--- src/rtl/control_unit.sv ---
// Multi-cycle control FSM for the 32-bit CPU data path.
// Sequences each instruction FETCH -> DECODE -> [MEMRD] -> EXEC and decodes
// every data-path strobe, mux select and ALU op from state, IR and the
// registered ALU flags.
module control_unit #(
  parameter logic [2:0] ALU_ADD = 3'b010
) (
  input  logic        clk,
  input  logic        reset,
  input  logic [31:0] ir,
  input  logic        alu_c,
  input  logic        alu_z,
  output logic        wen,
  output logic        en,
  output logic        clr_A,
  output logic        clr_B,
  output logic        clr_C,
  output logic        clr_Z,
  output logic        clr_PC,
  output logic        clr_IR,
  output logic        ld_A,
  output logic        ld_B,
  output logic        ld_C,
  output logic        ld_Z,
  output logic        ld_PC,
  output logic        ld_IR,
  output logic        inc_PC,
  output logic [1:0]  data_mux,
  output logic [1:0]  im_mux2,
  output logic        im_mux1,
  output logic        a_mux,
  output logic        b_mux,
  output logic        reg_mux,
  output logic [2:0]  alu_op,
  output logic        halted,
  output logic [2:0]  state
);

  localparam int unsigned OP_W    = 4;
  localparam int unsigned ALUOP_W = 3;

  // Opcodes (ir[31:28])
  localparam logic [OP_W-1:0] OP_LDAI = 4'h0;
  localparam logic [OP_W-1:0] OP_LDBI = 4'h1;
  localparam logic [OP_W-1:0] OP_LDA  = 4'h2;
  localparam logic [OP_W-1:0] OP_LDB  = 4'h3;
  localparam logic [OP_W-1:0] OP_STA  = 4'h4;
  localparam logic [OP_W-1:0] OP_STB  = 4'h5;
  localparam logic [OP_W-1:0] OP_ALUR = 4'h6;
  localparam logic [OP_W-1:0] OP_ALUI = 4'h7;
  localparam logic [OP_W-1:0] OP_INCA = 4'h8;
  localparam logic [OP_W-1:0] OP_JMP  = 4'h9;
  localparam logic [OP_W-1:0] OP_JZ   = 4'hA;
  localparam logic [OP_W-1:0] OP_JC   = 4'hB;
  localparam logic [OP_W-1:0] OP_CLRA = 4'hC;
  localparam logic [OP_W-1:0] OP_CLRB = 4'hD;
  localparam logic [OP_W-1:0] OP_NOP  = 4'hE;
  localparam logic [OP_W-1:0] OP_HALT = 4'hF;

  // Data bus sources
  localparam logic [1:0] DBUS_IN  = 2'b00;
  localparam logic [1:0] DBUS_MEM = 2'b01;
  localparam logic [1:0] DBUS_ALU = 2'b10;

  // ALU operand B sources
  localparam logic [1:0] OPB_REG   = 2'b00;
  localparam logic [1:0] OPB_IMM   = 2'b01;
  localparam logic [1:0] OPB_CONST = 2'b10;

  typedef enum logic [2:0] {
    ST_RST    = 3'd0,
    ST_FETCH  = 3'd1,
    ST_DECODE = 3'd2,
    ST_MEMRD  = 3'd3,
    ST_EXEC   = 3'd4,
    ST_HALT   = 3'd5
  } state_t;

  state_t              state_q;
  state_t              state_d;
  logic                flag_c;
  logic                flag_z;
  logic [OP_W-1:0]     opcode;
  logic [ALUOP_W-1:0]  ir_alu_op;
  logic                is_alu_instr;

  // Memory address and immediate bits are consumed by the data path only.
  logic unused_ir;
  assign unused_ir = ^ir[24:0];

  assign opcode       = ir[31:28];
  assign ir_alu_op    = ir[27:25];
  assign is_alu_instr = (opcode == OP_ALUR) || (opcode == OP_ALUI) || (opcode == OP_INCA);
  assign state        = state_q;

  // State register
  always_ff @(posedge clk or posedge reset) begin
    if (reset) begin
      state_q <= ST_RST;
    end else begin
      state_q <= state_d;
    end
  end

  // Carry/zero flags: captured only when an ALU instruction executes
  always_ff @(posedge clk or posedge reset) begin
    if (reset) begin
      flag_c <= 1'b0;
      flag_z <= 1'b0;
    end else if (state_q == ST_EXEC && is_alu_instr) begin
      flag_c <= alu_c;
      flag_z <= alu_z;
    end
  end

  // Next-state and output decode
  always_comb begin
    state_d  = ST_RST;
    wen      = 1'b0;
    en       = 1'b0;
    clr_A    = 1'b0;
    clr_B    = 1'b0;
    clr_C    = 1'b0;
    clr_Z    = 1'b0;
    clr_PC   = 1'b0;
    clr_IR   = 1'b0;
    ld_A     = 1'b0;
    ld_B     = 1'b0;
    ld_C     = 1'b0;
    ld_Z     = 1'b0;
    ld_PC    = 1'b0;
    ld_IR    = 1'b0;
    inc_PC   = 1'b0;
    data_mux = DBUS_IN;
    im_mux2  = OPB_REG;
    im_mux1  = 1'b0;
    a_mux    = 1'b0;
    b_mux    = 1'b0;
    reg_mux  = 1'b0;
    alu_op   = '0;
    halted   = 1'b0;

    case (state_q)
      ST_RST: begin
        clr_A   = 1'b1;
        clr_B   = 1'b1;
        clr_C   = 1'b1;
        clr_Z   = 1'b1;
        clr_PC  = 1'b1;
        clr_IR  = 1'b1;
        state_d = ST_FETCH;
      end

      ST_FETCH: begin
        data_mux = DBUS_IN;
        ld_IR    = 1'b1;
        state_d  = ST_DECODE;
      end

      ST_DECODE: begin
        inc_PC = 1'b1;
        if (opcode == OP_LDA || opcode == OP_LDB) begin
          state_d = ST_MEMRD;
        end else if (opcode == OP_HALT) begin
          state_d = ST_HALT;
        end else begin
          state_d = ST_EXEC;
        end
      end

      // Address mem[ir[7:0]] one cycle ahead so read data is valid in EXEC
      ST_MEMRD: begin
        en      = 1'b1;
        state_d = ST_EXEC;
      end

      ST_EXEC: begin
        state_d = ST_FETCH;
        case (opcode)
          OP_LDAI: begin
            a_mux = 1'b1;
            ld_A  = 1'b1;
          end
          OP_LDBI: begin
            b_mux = 1'b1;
            ld_B  = 1'b1;
          end
          OP_LDA: begin
            en       = 1'b1;
            data_mux = DBUS_MEM;
            ld_A     = 1'b1;
          end
          OP_LDB: begin
            en       = 1'b1;
            data_mux = DBUS_MEM;
            ld_B     = 1'b1;
          end
          OP_STA: begin
            en      = 1'b1;
            wen     = 1'b1;
            reg_mux = 1'b0;
          end
          OP_STB: begin
            en      = 1'b1;
            wen     = 1'b1;
            reg_mux = 1'b1;
          end
          OP_ALUR, OP_ALUI, OP_INCA: begin
            data_mux = DBUS_ALU;
            ld_A     = 1'b1;
            ld_C     = 1'b1;
            ld_Z     = 1'b1;
            if (opcode == OP_INCA) begin
              im_mux2 = OPB_CONST;
              alu_op  = ALU_ADD;
            end else begin
              im_mux2 = (opcode == OP_ALUI) ? OPB_IMM : OPB_REG;
              alu_op  = ir_alu_op;
            end
          end
          OP_JMP:  ld_PC = 1'b1;
          OP_JZ:   ld_PC = flag_z;
          OP_JC:   ld_PC = flag_c;
          OP_CLRA: clr_A = 1'b1;
          OP_CLRB: clr_B = 1'b1;
          OP_NOP:  ;
          default: ;
        endcase
      end

      ST_HALT: begin
        halted  = 1'b1;
        state_d = ST_HALT;
      end

      default: state_d = ST_RST;
    endcase
  end

endmodule

--- config.mk ---
export PLATFORM = asap7
export DESIGN_NAME = control_unit
export DESIGN_NICKNAME = d
export VERILOG_FILES = /design/src/rtl/control_unit.sv
export SDC_FILE = /design/constraint.sdc
export NUM_CORES = 1
export LEC_CHECK = 0
export ABC_AREA = 1
export BUFFER_PORTS_ARGS = -buffer_cell BUFx4_ASAP7_75t_R
export CORE_ASPECT_RATIO = 1.1
export CORE_MARGIN = 1
export CORE_UTILIZATION = 42
export CORNER = TC
export DETAILED_ROUTE_END_ITERATION = 16
export GPL_TIMING_DRIVEN = 0
export MAX_ROUTING_LAYER = M5
export PLACE_DENSITY_LB_ADDON = 0.25
export SETUP_SLACK_MARGIN = 2.0
export SYNTH_ARGS = -nofsm -noshare
export SYNTH_HDL_FRONTEND = slang
export SYNTH_SLANG_ARGS = --single-unit
export TNS_END_PERCENT = 100
--- constraint.sdc ---
# times in ps, capacitances in fF
create_clock -name clk -period 527 [get_ports clk]
set_input_delay 105.4 -clock clk [delete_from_list [all_inputs] [get_ports clk]]
set_output_delay 105.4 -clock clk [all_outputs]
set_load 2 [all_outputs]
[Word-level counts from Yosys, hierarchy flattened]
Cells that the tools add are included.
W data, S select, Z words.
Cells by class
  reductions and logical operators: 13
  equality and inequality tests: 19
  shift-type cells: 0
  magnitude comparators: 0
  $add $sub $neg: 0
  mux-type cells: 38
  divide/modulo/power cells: 0
  multipliers: 0
  bitwise operators: 0
Operators with widths (number)
  $eq A4 B4 Y1 const B: 7
  $mux W1: 24
  $eq A4 B3 Y1 const B: 4
  $pmux W3 S5: 1
  $mux W3: 4
  $eq A4 B2 Y1 const B: 2
  $mux W2: 4
  $reduce_or A2 Y1: 4
  $eq A3 B2 Y1 const B: 2
  $eq A3 B3 Y1 const B: 2
  $pmux W1 S2: 3
  $reduce_or A5 Y1: 1
  $eq A4 B1 Y1 const B: 1
  $logic_not A4 Y1: 1
  $pmux W2 S2: 1
  $reduce_or A4 Y1: 1
  $eq A3 B1 Y1 const B: 1
  $logic_not A3 Y1: 1
  $logic_or A1 B1 Y1: 3
  $pmux W1 S3: 1
  $reduce_or A3 Y1: 1
  $logic_and A1 B1 Y1: 1
Word-level totals
  logic and storage cells: 73
  flip-flop bits (word level): 5
  memories kept: 0
  bits in writable memories: 0
  latch bits: 0
  ROM bits: 0

[Logic depth before layout (Yosys ltp)]
Gate-level depths: netlist of the first run.
  word-level depth: 5
  mapped depth: 7
  mapped depth without buffers: 6

[Worst setup path before layout of the first run]
No wires, ideal clock.
  kind: input -> output
  start: input port ir[28]
  end: output port alu_op[1]
  slack: 200.2 ps
  arrival: 221.4 ps
  stages: 5
  path through: BUFx3 -> NOR2x2 -> NAND2x2 -> AOI21x1 -> OA21x2
Between the ends
  word-level cells in the longest chain between the ends: 4
Ends and longest elaborated chain
  start, declared: RTL line 10  | input logic [31:0] ir,
  $eq A4 B3 Y1 / $eq A4 B4 Y1 (equally long branches): RTL line 179, 213
  $reduce_or A3 Y1 / $mux W3 (equally long branches)
  $mux W3 (*): RTL line 179  | case (opcode)
  $mux W3 (*): RTL line 143  | case (state_q)
  end, declared: RTL line 34  | output logic [2:0] alu_op,
Mark *: on every way between the ends. The rest lies on a longest branch, timed or not.

[Final worst setup path of the first run]
  start: register state_q[0] (netlist: state[0])
  end: output port reg_mux
Between the ends
  word-level cells in the longest chain between the ends: 2
Ends and longest elaborated chain
  start, declared: RTL line 79  | state_t state_q;
  start signal, assigned: RTL line 101  | state_q <= state_d;
  $eq A3 B3 Y1: RTL line 143
  $mux W1: RTL line 143
  end, declared: RTL line 33  | output logic reg_mux,
No other way between the ends.

==> results by group, run 1 <==
Floorplanning
  – Starting density of the core: 43.4%
  – Die width: 6.49 um
  – Core area: between 20 and 25 um^2
  – Overall die height: 6.94 um
  – Die ar.: 45.1 um^2
  – Boundary pin count: 66
  – Row cnt: 18

STA
  – Fmax: around 2700 MHz
  – Actual slew at the worst max-slew pin: 65.8 ps
  – Final Hold Fails: 0
  – Final Skew: 0.929 ps
  – TNS Setup: 0 ps
  – Final period util: 70.1%
  – RSZ-0062 raised after global routing: no
  – Setup violators final: 0
  – Minimum clock period: 369 ps
  – Max-slew violation count: 0
  – Relative slew slack: 79.4%

Global route
  – Overall Global Routing Usage: 7.17%
  – Largest net degree at the start of global routing: 9
  – First-pass GRT wire length: 322 um
  – GRT Residual Overflow: 0
  – Vias in the first global route: 795

Routing
  – DR iter-0 viols: 5
  – Final wirelength: 188 um
  – Vias/cell: 4.78
  – DRT antenna net count: 0
  – Initial DRT Pass Iterations: 2
  – Post-route DRC: 0
  – DR vias: 798
  – Routed WL per cell: 1.13 um

Layout
  – Nets: 168
  – # fillers: 151
  – Number of diodes: 0
  – Share of cells above drive strength 1: around half
  – Cell area after layout: 14.4 um^2
  – Area Overhead vs Synth: 54.5%
  – Post-Layout Cell Count: roughly 170

Clock tree
  – CTS Buf Count: 3
  – CTS tree: built
  – H-tree depth: 1
  – Clock Pin Slew Worst Setup and Hold Paths: 12 ps
  – Post-CTS sizing: 0
  – Post-CTS Setup Inserts: 0
  – Clock Tree Buf Depth: 2
  – Clock Sinks: 5
  – Skew-Pair Late Insertion Delay: around 36 ps
  – CTS root buf: BUFx2
  – Post-CTS Hold Buffers: 0

Hold path
  – Worst hold path type: register to register

Yosys
  – Post-synth top flop: DFFASRHQNx1
  – Seq cells post-synth: 5
  – Post-Syn Area: 9.33 um^2
  – Synthesized area per cell: between 0.1 and 0.15 um^2
  – Distinct cell type count after synthesis: 26
  – Post-synth ARST share: 100%
  – Sequential share of the synthesized area: slightly above 20%
  – Cell count after synthesis: 88
  – YS warnings: 1

Placed design
  – Input/output buffers: 35
  – GP Congestion: 0.513
  – Placed Instances: 163
  – Dpl cell area: between 10 and 15 um^2
  – DP HPWL: 171 um

Power
  – P_leak: roughly 14 nW
  – Power share of the clock group: slightly below 10%
  – Seq pwr share: 21.9%
  – Psw: about 50 uW
  – Combinational Power Share: 68.2%
  – Switching fraction of total power: 41.6%
  – Cell-internal power: 71.2 uW
  – IR drop worst, VDD: 4020 uV
  – PD cells: approximately 8500 nW/um^2

Worst setup path
  – CP Capture Type: output pin
  – Crit path arrival time: about 260 ps
  – Worst Path Required: 422 ps
  – Startpoint types: register
  – Critical path type: register to output pin
  – Worst-path fanout max: 7

Run status
  – Status: complete, no violations

Flow run
  – Max capacitance violation total: 0
-- sequential cells by signal (all words and copies together), names as in the netlist --
signal,cells
state,3
flag_c,1
flag_z,1
-- cells in the mapped netlist, types with 2 or more instances --
master / count / share of area, %
OAI21x1: 2 / 2.5
INVx1: 10 / 4.7
NOR2x1: 8 / 7.5
DFFASRHQNx1: 5 / 20
AO21x1: 6 / 5.6
BUFx2: 6 / 4.7
AND2x2: 2 / 1.9
INVx2: 2 / 1.3
OA21x2: 4 / 4.4
NAND2x1: 13 / 12
OR3x1: 3 / 2.8
NOR2x2: 2 / 3.1
AND3x1: 10 / 9.4
BUFx3: 2 / 1.9
BUFx6f: 2 / 3.1
-- power by group through the flow --
stage | sequential, mW | clock [mW] | combinational (mW)
final | 0.0267 | 0.0121 | 0.0831
after floorplan | 0.0262 | 0 | 0.0519
after global placement | 0.0268 | 0 | 0.0834
after detailed placement | 0.0270 | 0 | 0.0842
after global routing | 0.0272 | 0.0128 | 0.0874
after CTS | 0.0268 | 0.0123 | 0.0843
-- layer usage --
layer  up-vias  track usage, %  wire length, um  part of all wire (%)
M1         346               -                -                     -
M2         368            11.6               70                    37
M3          59            10.2               83                    44
M4          25            1.12               15                   8.0
M5           0            4.29               18                   9.6
M6           0               -                0                     0
M7           -               -                0                     0
-- path summary, 6_finish.rpt --
path                       slack [ps]                from  cells after the start                  to
max                               158  state[0]$_DFF_PP0_                      5             reg_mux
min                                72  flag_c$_DFFE_PP0P_                      3  flag_c$_DFFE_PP0P_
max reg2reg                       310  state[2]$_DFF_PP0_                      5  flag_z$_DFFE_PP0P_
min reg2reg                        72  flag_c$_DFFE_PP0P_                      3  flag_c$_DFFE_PP0P_
max in group asynchronous         433               reset                      2  state[1]$_DFF_PP0_
min in group asynchronous          82               reset                      2  flag_c$_DFFE_PP0P_
-- cell usage in the layout (no fill, tap or decap), drive strengths merged --
cell type,n
OR3,3
NOR2,10
INV,14
NAND2,14
TIEHI,5
BUF,50
AO21,6
OAI21,2
TIELO,1
NAND3,2
DFFASRHQN,5
OA21,4
AND4,1
AND2,2
NOR3,1
AOI21,1
AND3,10
-- area by class of cell --
cell class	count	area [um^2]	area share, %
timing repair buffer	35	3.57	24.8
tap	36	1.05	7.28
inverter	14	0.744	5.16
multi-input combinational	56	5.58	38.7
tie	6	0.262	1.82
sequential	5	1.90	13.1
clock buffer	4	0.292	2.02
buffer	11	1.02	7.08
-- worst max-delay path, stage by stage, from the launching register on --
cell	delay (ps)
DFFASRHQNx1	82
NAND3x2	46
NOR2x1	30
NAND2x1	27
NOR2x1	13
BUFx4	29
-- cell families after synthesis --
kind of cell / synth area share (%)
compound gates: 13.7
buf+inv: 18.9
flops: 20.3
other cells: 0.938
simple gates: 46.1
-- per-stage QoR --
stage	power, mW	hold slack (ps)	util, %	setup slack (ps)
after detailed placement	0.111	71.8	65.7	176
after global placement	0.110	72.6	65.7	178
after global routing	0.127	74.3	67.0	149
after CTS	0.123	72.2	67.0	157
final	0.122	71.8	67.0	158
after floorplan	0.0781	69.7	-	200
Power figures use the tool's default switching activity.
==> run 2, diff against run 1 <==
Settings changed: CORE_UTILIZATION 42 to 39.
Clock period 527 ps to 350 ps, I/O delays scaled along.
==> results by group, run 2 (synthesized netlist as in run 1, its figures left out) <==
Floorplanning
  – Starting density of the core: 41.8%
  – Die width: 6.66 um
  – Row cnt: 18
  – Boundary pin count: 66
  – Core area: approximately 22 um^2
  – Die ar.: 47.5 um^2
  – Overall die height: 7.13 um

Routing
  – Final wirelength: ~200 um
  – Vias/cell: 5.01
  – DR vias: ~850
  – DRT antenna net count: 0
  – Initial DRT Pass Iterations: 2
  – DR iter-0 viols: 17
  – Routed WL per cell: 1.18 um
  – Post-route DRC: 0

Worst setup path
  – Startpoint types: register
  – Worst Setup SP: state[1]$_DFF_PP0_
  – Reg2Reg Setup Slack: 133 ps
  – Critical path type: register to output pin
  – Worst-path fanout max: 7
  – RR Startpoint: state[1]$_DFF_PP0_
  – Crit path arrival time: 265 ps
  – Worst Path Required: 280 ps
  – CP Capture Type: output pin

Placed design
  – DP HPWL: 176 um
  – Input/output buffers: 35
  – Dpl ws: 53.0 ps
  – GP Congestion: 0.510

Power
  – P_leak: ~14 nW
  – Seq pwr share: a little over a fifth
  – PD cells: 13,000 nW/um^2
  – IR drop worst, VDD: 5940 uV
  – Cell-internal power: 111 uW
  – Switching fraction of total power: about two fifths
  – Psw: about 80 uW
  – Power share of the clock group: between 9 and 10%
  – Combinational Power Share: roughly 69%

Global route
  – Vias in the first global route: 759
  – Overall Global Routing Usage: 6.95%
  – GRT Residual Overflow: 0
  – M2 usage: approximately 11%
  – M3 global-route usage: 9.80%
  – Largest net degree at the start of global routing: 9
  – First-pass GRT wire length: 328 um
  – M4 Resource Use GR: approximately 1.6%
  – Most Crowded Layer GR: M2

STA
  – Final period util: a little over nine tenths
  – Setup violators final: 0
  – Final Skew: 0.808 ps
  – TNS Setup: 0 ps
  – Final Hold Fails: 0
  – Fmax: 2990 MHz
  – RSZ-0062 raised after global routing: no
  – Actual slew at the worst max-slew pin: 70.1 ps
  – Relative slew slack: about 78%
  – Max-slew violation count: 0
  – Worst setup margin: approximately 15 ps
  – Minimum clock period: 335 ps

Layout
  – Area Overhead vs Synth: 56.4%
  – Most frequent cells in the layout: 35 x BUFx4, 13 x NAND2x1, 10 x INVx1, 10 x AND3x1, 10 x BUFx2
  – Most common cell after layout, fill and taps aside: BUFx4
  – Largest register FFs: 3
  – Share of cells above drive strength 1: 49.6%
  – Nets: 170
  – Number of diodes: 0

Clock tree
  – CTS Buf Count: 3
  – Clock Pin Slew Worst Setup and Hold Paths: ~12 ps
  – Clock Tree Buf Depth: 2
  – H-tree depth: 1
  – Skew-Pair Late Insertion Delay: 35 ps
  – Clock Sinks: 5
  – CTS root buf: BUFx2
  – CTS tree: built

Run status
  – Status: complete, no violations

Flow run
  – Max capacitance violation total: 0

Hold path
  – Worst hold path type: input pin to async pin
-- run 2: final timing paths --
| check | end | cells after the start |
|---|---|---|
| max | reg_mux | 5 |
| min | flag_z$_DFFE_PP0P_ | 2 |
| max reg2reg | flag_c$_DFFE_PP0P_ | 5 |
| min reg2reg | flag_c$_DFFE_PP0P_ | 3 |
| max in group asynchronous | state[2]$_DFF_PP0_ | 2 |
| min in group clk | flag_z$_DFFE_PP0P_ | 3 |
-- run 2: cell type report --
type | count | area [um^2]
plain buffers | 11 | 1.02
clock buffers | 4 | 0.292
fillers | 154 | 7.71
inverters | 14 | 0.744
multi-input cells | 56 | 5.58
flip-flops and latches | 5 | 1.90
well taps | 36 | 1.05
tie cells | 6 | 0.262
repair buffers | 37 | 3.75
-- run 2: metrics by stage --
stage,power (mW),cell area (um^2),utilization (%),hold slack (ps),instances
6_report,0.189,14.6,65.4,46.6,169
5_1_grt,0.197,14.6,65.4,48.1,169
4_1_cts,0.186,14.4,64.6,47.1,167
3_5_place_dp,0.168,14.1,63.3,73.0,163
3_3_place_gp,0.166,14.1,63.3,72.5,163
2_1_floorplan,0.118,9.51,-,59.5,92
-- run 2: worst max-delay path, stage by stage (launching register included) --
cell and delay, ps:
DFFASRHQNx1 84, NAND3x2 44, NOR2x1 30, NAND2x1 27, NOR2x1 13, BUFx4 29
-- run 2: routing by layer --
layer  wire length [um]  share of wire [%]  vias up
M7                    0                  0        -
M6                    0                  0        0
M5                   18                9.0        0
M4                   20                 10       26
M3                   93                 47       56
M2                   67                 34      415
M1                    -                  -      350
-- run 2: timing repair --
| item | in CTS | in global routing |
|---|---|---|
| hold buffers | 0 | 0 |
| setup buffers | 0 | 2 |
| hold endpoints to repair | 0 | 0 |
| endpoints found under the setup margin | 0 | 1 |
| resized for setup | 0 | 0 |
-- run 2: power groups by stage --
stage	sequential [mW]	clock, mW	combinational (mW)
detailed placement	0.0411	0	0.126
finish	0.0399	0.0183	0.131
CTS	0.0408	0.0184	0.127
global placement	0.0404	0	0.126
global route	0.0406	0.0189	0.138
floorplan	0.0395	0	0.0782
==> run 3, diff against run 2 <==
Settings changed: REMOVE_ABC_BUFFERS set to 1, SETUP_SLACK_MARGIN 2.0 to 30.0.
==> results by group, run 3 (synthesized netlist as in run 1, its figures left out) <==
Floorplanning
  – Starting density of the core: 41.8%
  – Die width: 6.66 um
  – Die ar.: around 48 um^2
  – Overall die height: 7.13 um
  – Core area: between 20 and 25 um^2
  – Boundary pin count: 66
  – Row cnt: 18

Placed design
  – Input/output buffers: 39
  – Dpl cell area: 13.5 um^2
  – DP HPWL: 172 um
  – GP Congestion: 0.510

STA
  – Fmax: approximately 3200 MHz
  – Actual slew at the worst max-slew pin: 60.4 ps
  – Final Skew: 1.23 ps
  – Setup violators final: 0
  – Final period util: 89.7%
  – TNS Setup: 0 ps
  – RSZ-0062 raised after global routing: yes
  – Final Hold Fails: 0
  – Max-slew violation count: 0
  – Relative slew slack: between 80% and 90%
  – Minimum clock period: 314 ps

Worst setup path
  – Worst-path fanout max: 7
  – Crit path arrival time: 244 ps
  – FF-to-FF path depth: 5
  – Crit-path slowest cell: DFFASRHQNx1
  – Worst Setup SP: state[2]$_DFF_PP0_
  – Crit path to: alu_op[1]
  – CP Capture Type: output pin
  – Crit path largest cell delay: between 70 and 80 ps
  – Reg2Reg Setup Slack: 144 ps
  – Critical path buffers and inverters: 2
  – Startpoint types: register
  – Worst Path Required: ~280 ps
  – Crit path cell chain: INVx4 > NAND3x2 > AOI21x1 > OA21x2 > BUFx4
  – Worst reg2reg endpoint: flag_c$_DFFE_PP0P_
  – Critical path type: register to output pin
  – CP Depth: 5
  – Cell family with the largest share of critical-path delay: compound AO/OA/AOI/OAI gates
  – RR Startpoint: state[2]$_DFF_PP0_

Global route
  – Vias in the first global route: around 860
  – GRT Residual Overflow: 0
  – Overall Global Routing Usage: 7.15%
  – Largest net degree at the start of global routing: 9
  – First-pass GRT wire length: 345 um

Routing
  – DRT antenna net count: 0
  – DR iter-0 viols: 3
  – Routed WL per cell: 1.21 um
  – Initial DRT Pass Iterations: 2
  – Vias/cell: 4.93
  – DR vias: 803
  – Post-route DRC: 0
  – Final wirelength: 198 um

Hold path
  – Worst hold path type: input pin to async pin

Clock tree
  – CTS root buf: BUFx2
  – H-tree depth: 1
  – Clock Sinks: 5
  – Clock Tree Buf Depth: 2
  – Skew-Pair Late Insertion Delay: 35 ps
  – Post-CTS Hold Buffers: 0
  – Clock Pin Slew Worst Setup and Hold Paths: 12 ps
  – CTS Buf Count: 3
  – CTS tree: built

Power
  – Psw: about 77 uW
  – IR drop worst, VDD: 5310 uV
  – PD cells: 13,000 nW/um^2
  – Seq pwr share: slightly below 20%
  – Combinational Power Share: 70.5%
  – Switching fraction of total power: between 40% and 50%
  – P_leak: about 13 nW
  – Power share of the clock group: approximately 9.8%
  – Cell-internal power: roughly 110 uW

Layout
  – Number of diodes: 0
  – Most frequent cells in the layout: 39 x BUFx4, 13 x NAND2x1, 10 x INVx1, 10 x AND3x1, 7 x NOR2x1
  – Share of cells above drive strength 1: between 40% and 50%
  – Most common cell after layout, fill and taps aside: BUFx4
  – Area Overhead vs Synth: 51.4%
  – Largest register FFs: 3
  – # fillers: roughly 150
  – Nets: 164
  – Cell area after layout: 14.1 um^2

Run status
  – Status: complete, no violations

Flow run
  – Max capacitance violation total: 0
-- run 3: layout make-up --
cell class,count,area (um^2),area share (%)
multi-input combinational,56,5.64,39.9
timing repair buffer,42,4.24,30.0
sequential,5,1.90,13.4
tap,36,1.05,7.43
inverter,14,0.744,5.26
clock buffer,4,0.292,2.06
tie,6,0.262,1.86
-- run 3: timing repair --
item                       4_1_cts  5_1_grt
setup buffers                    3        0
pin swaps                        0        1
resized for setup                0        1
setup endpoints to repair        5        3
-- run 3: worst min path at each step --
stage                       startpoint            endpoint
detailed placement  flag_z$_DFFE_PP0P_  flag_z$_DFFE_PP0P_
floorplan                        reset  flag_c$_DFFE_PP0P_
finish                           reset  flag_c$_DFFE_PP0P_
global placement    flag_c$_DFFE_PP0P_  flag_c$_DFFE_PP0P_
CTS                              reset  flag_c$_DFFE_PP0P_
global route                     reset  flag_z$_DFFE_PP0P_
-- run 3: power groups by stage --
stage               Clock, mW  Combinational (mW)  Sequential [mW]
floorplan                   0              0.0669           0.0395
global placement            0               0.117           0.0404
detailed placement          0               0.118           0.0407
CTS                    0.0180               0.130           0.0362
global route           0.0187               0.137           0.0370
finish                 0.0179               0.130           0.0363
-- run 3: per-stage QoR --
step,hold slack [ps],total power [mW],worst slack (ps),util (%),cells
after floorplan,59.5,0.106,73.0,-,81
after global placement,73.0,0.158,57.4,60.6,156
after detailed placement,74.5,0.159,55.6,60.6,156
after CTS,48.1,0.185,33.8,63.1,163
after global routing,48.7,0.192,27.2,63.3,163
final,47.8,0.184,36.1,63.3,163
-- run 3: layer usage --
metal	vias up	track usage [%]	wire length, um
M4	25	1.73	18
M3	49	11.2	99
M1	338	-	-
M5	0	2.98	12
M7	-	-	0
M6	0	-	0
M2	391	10.9	68
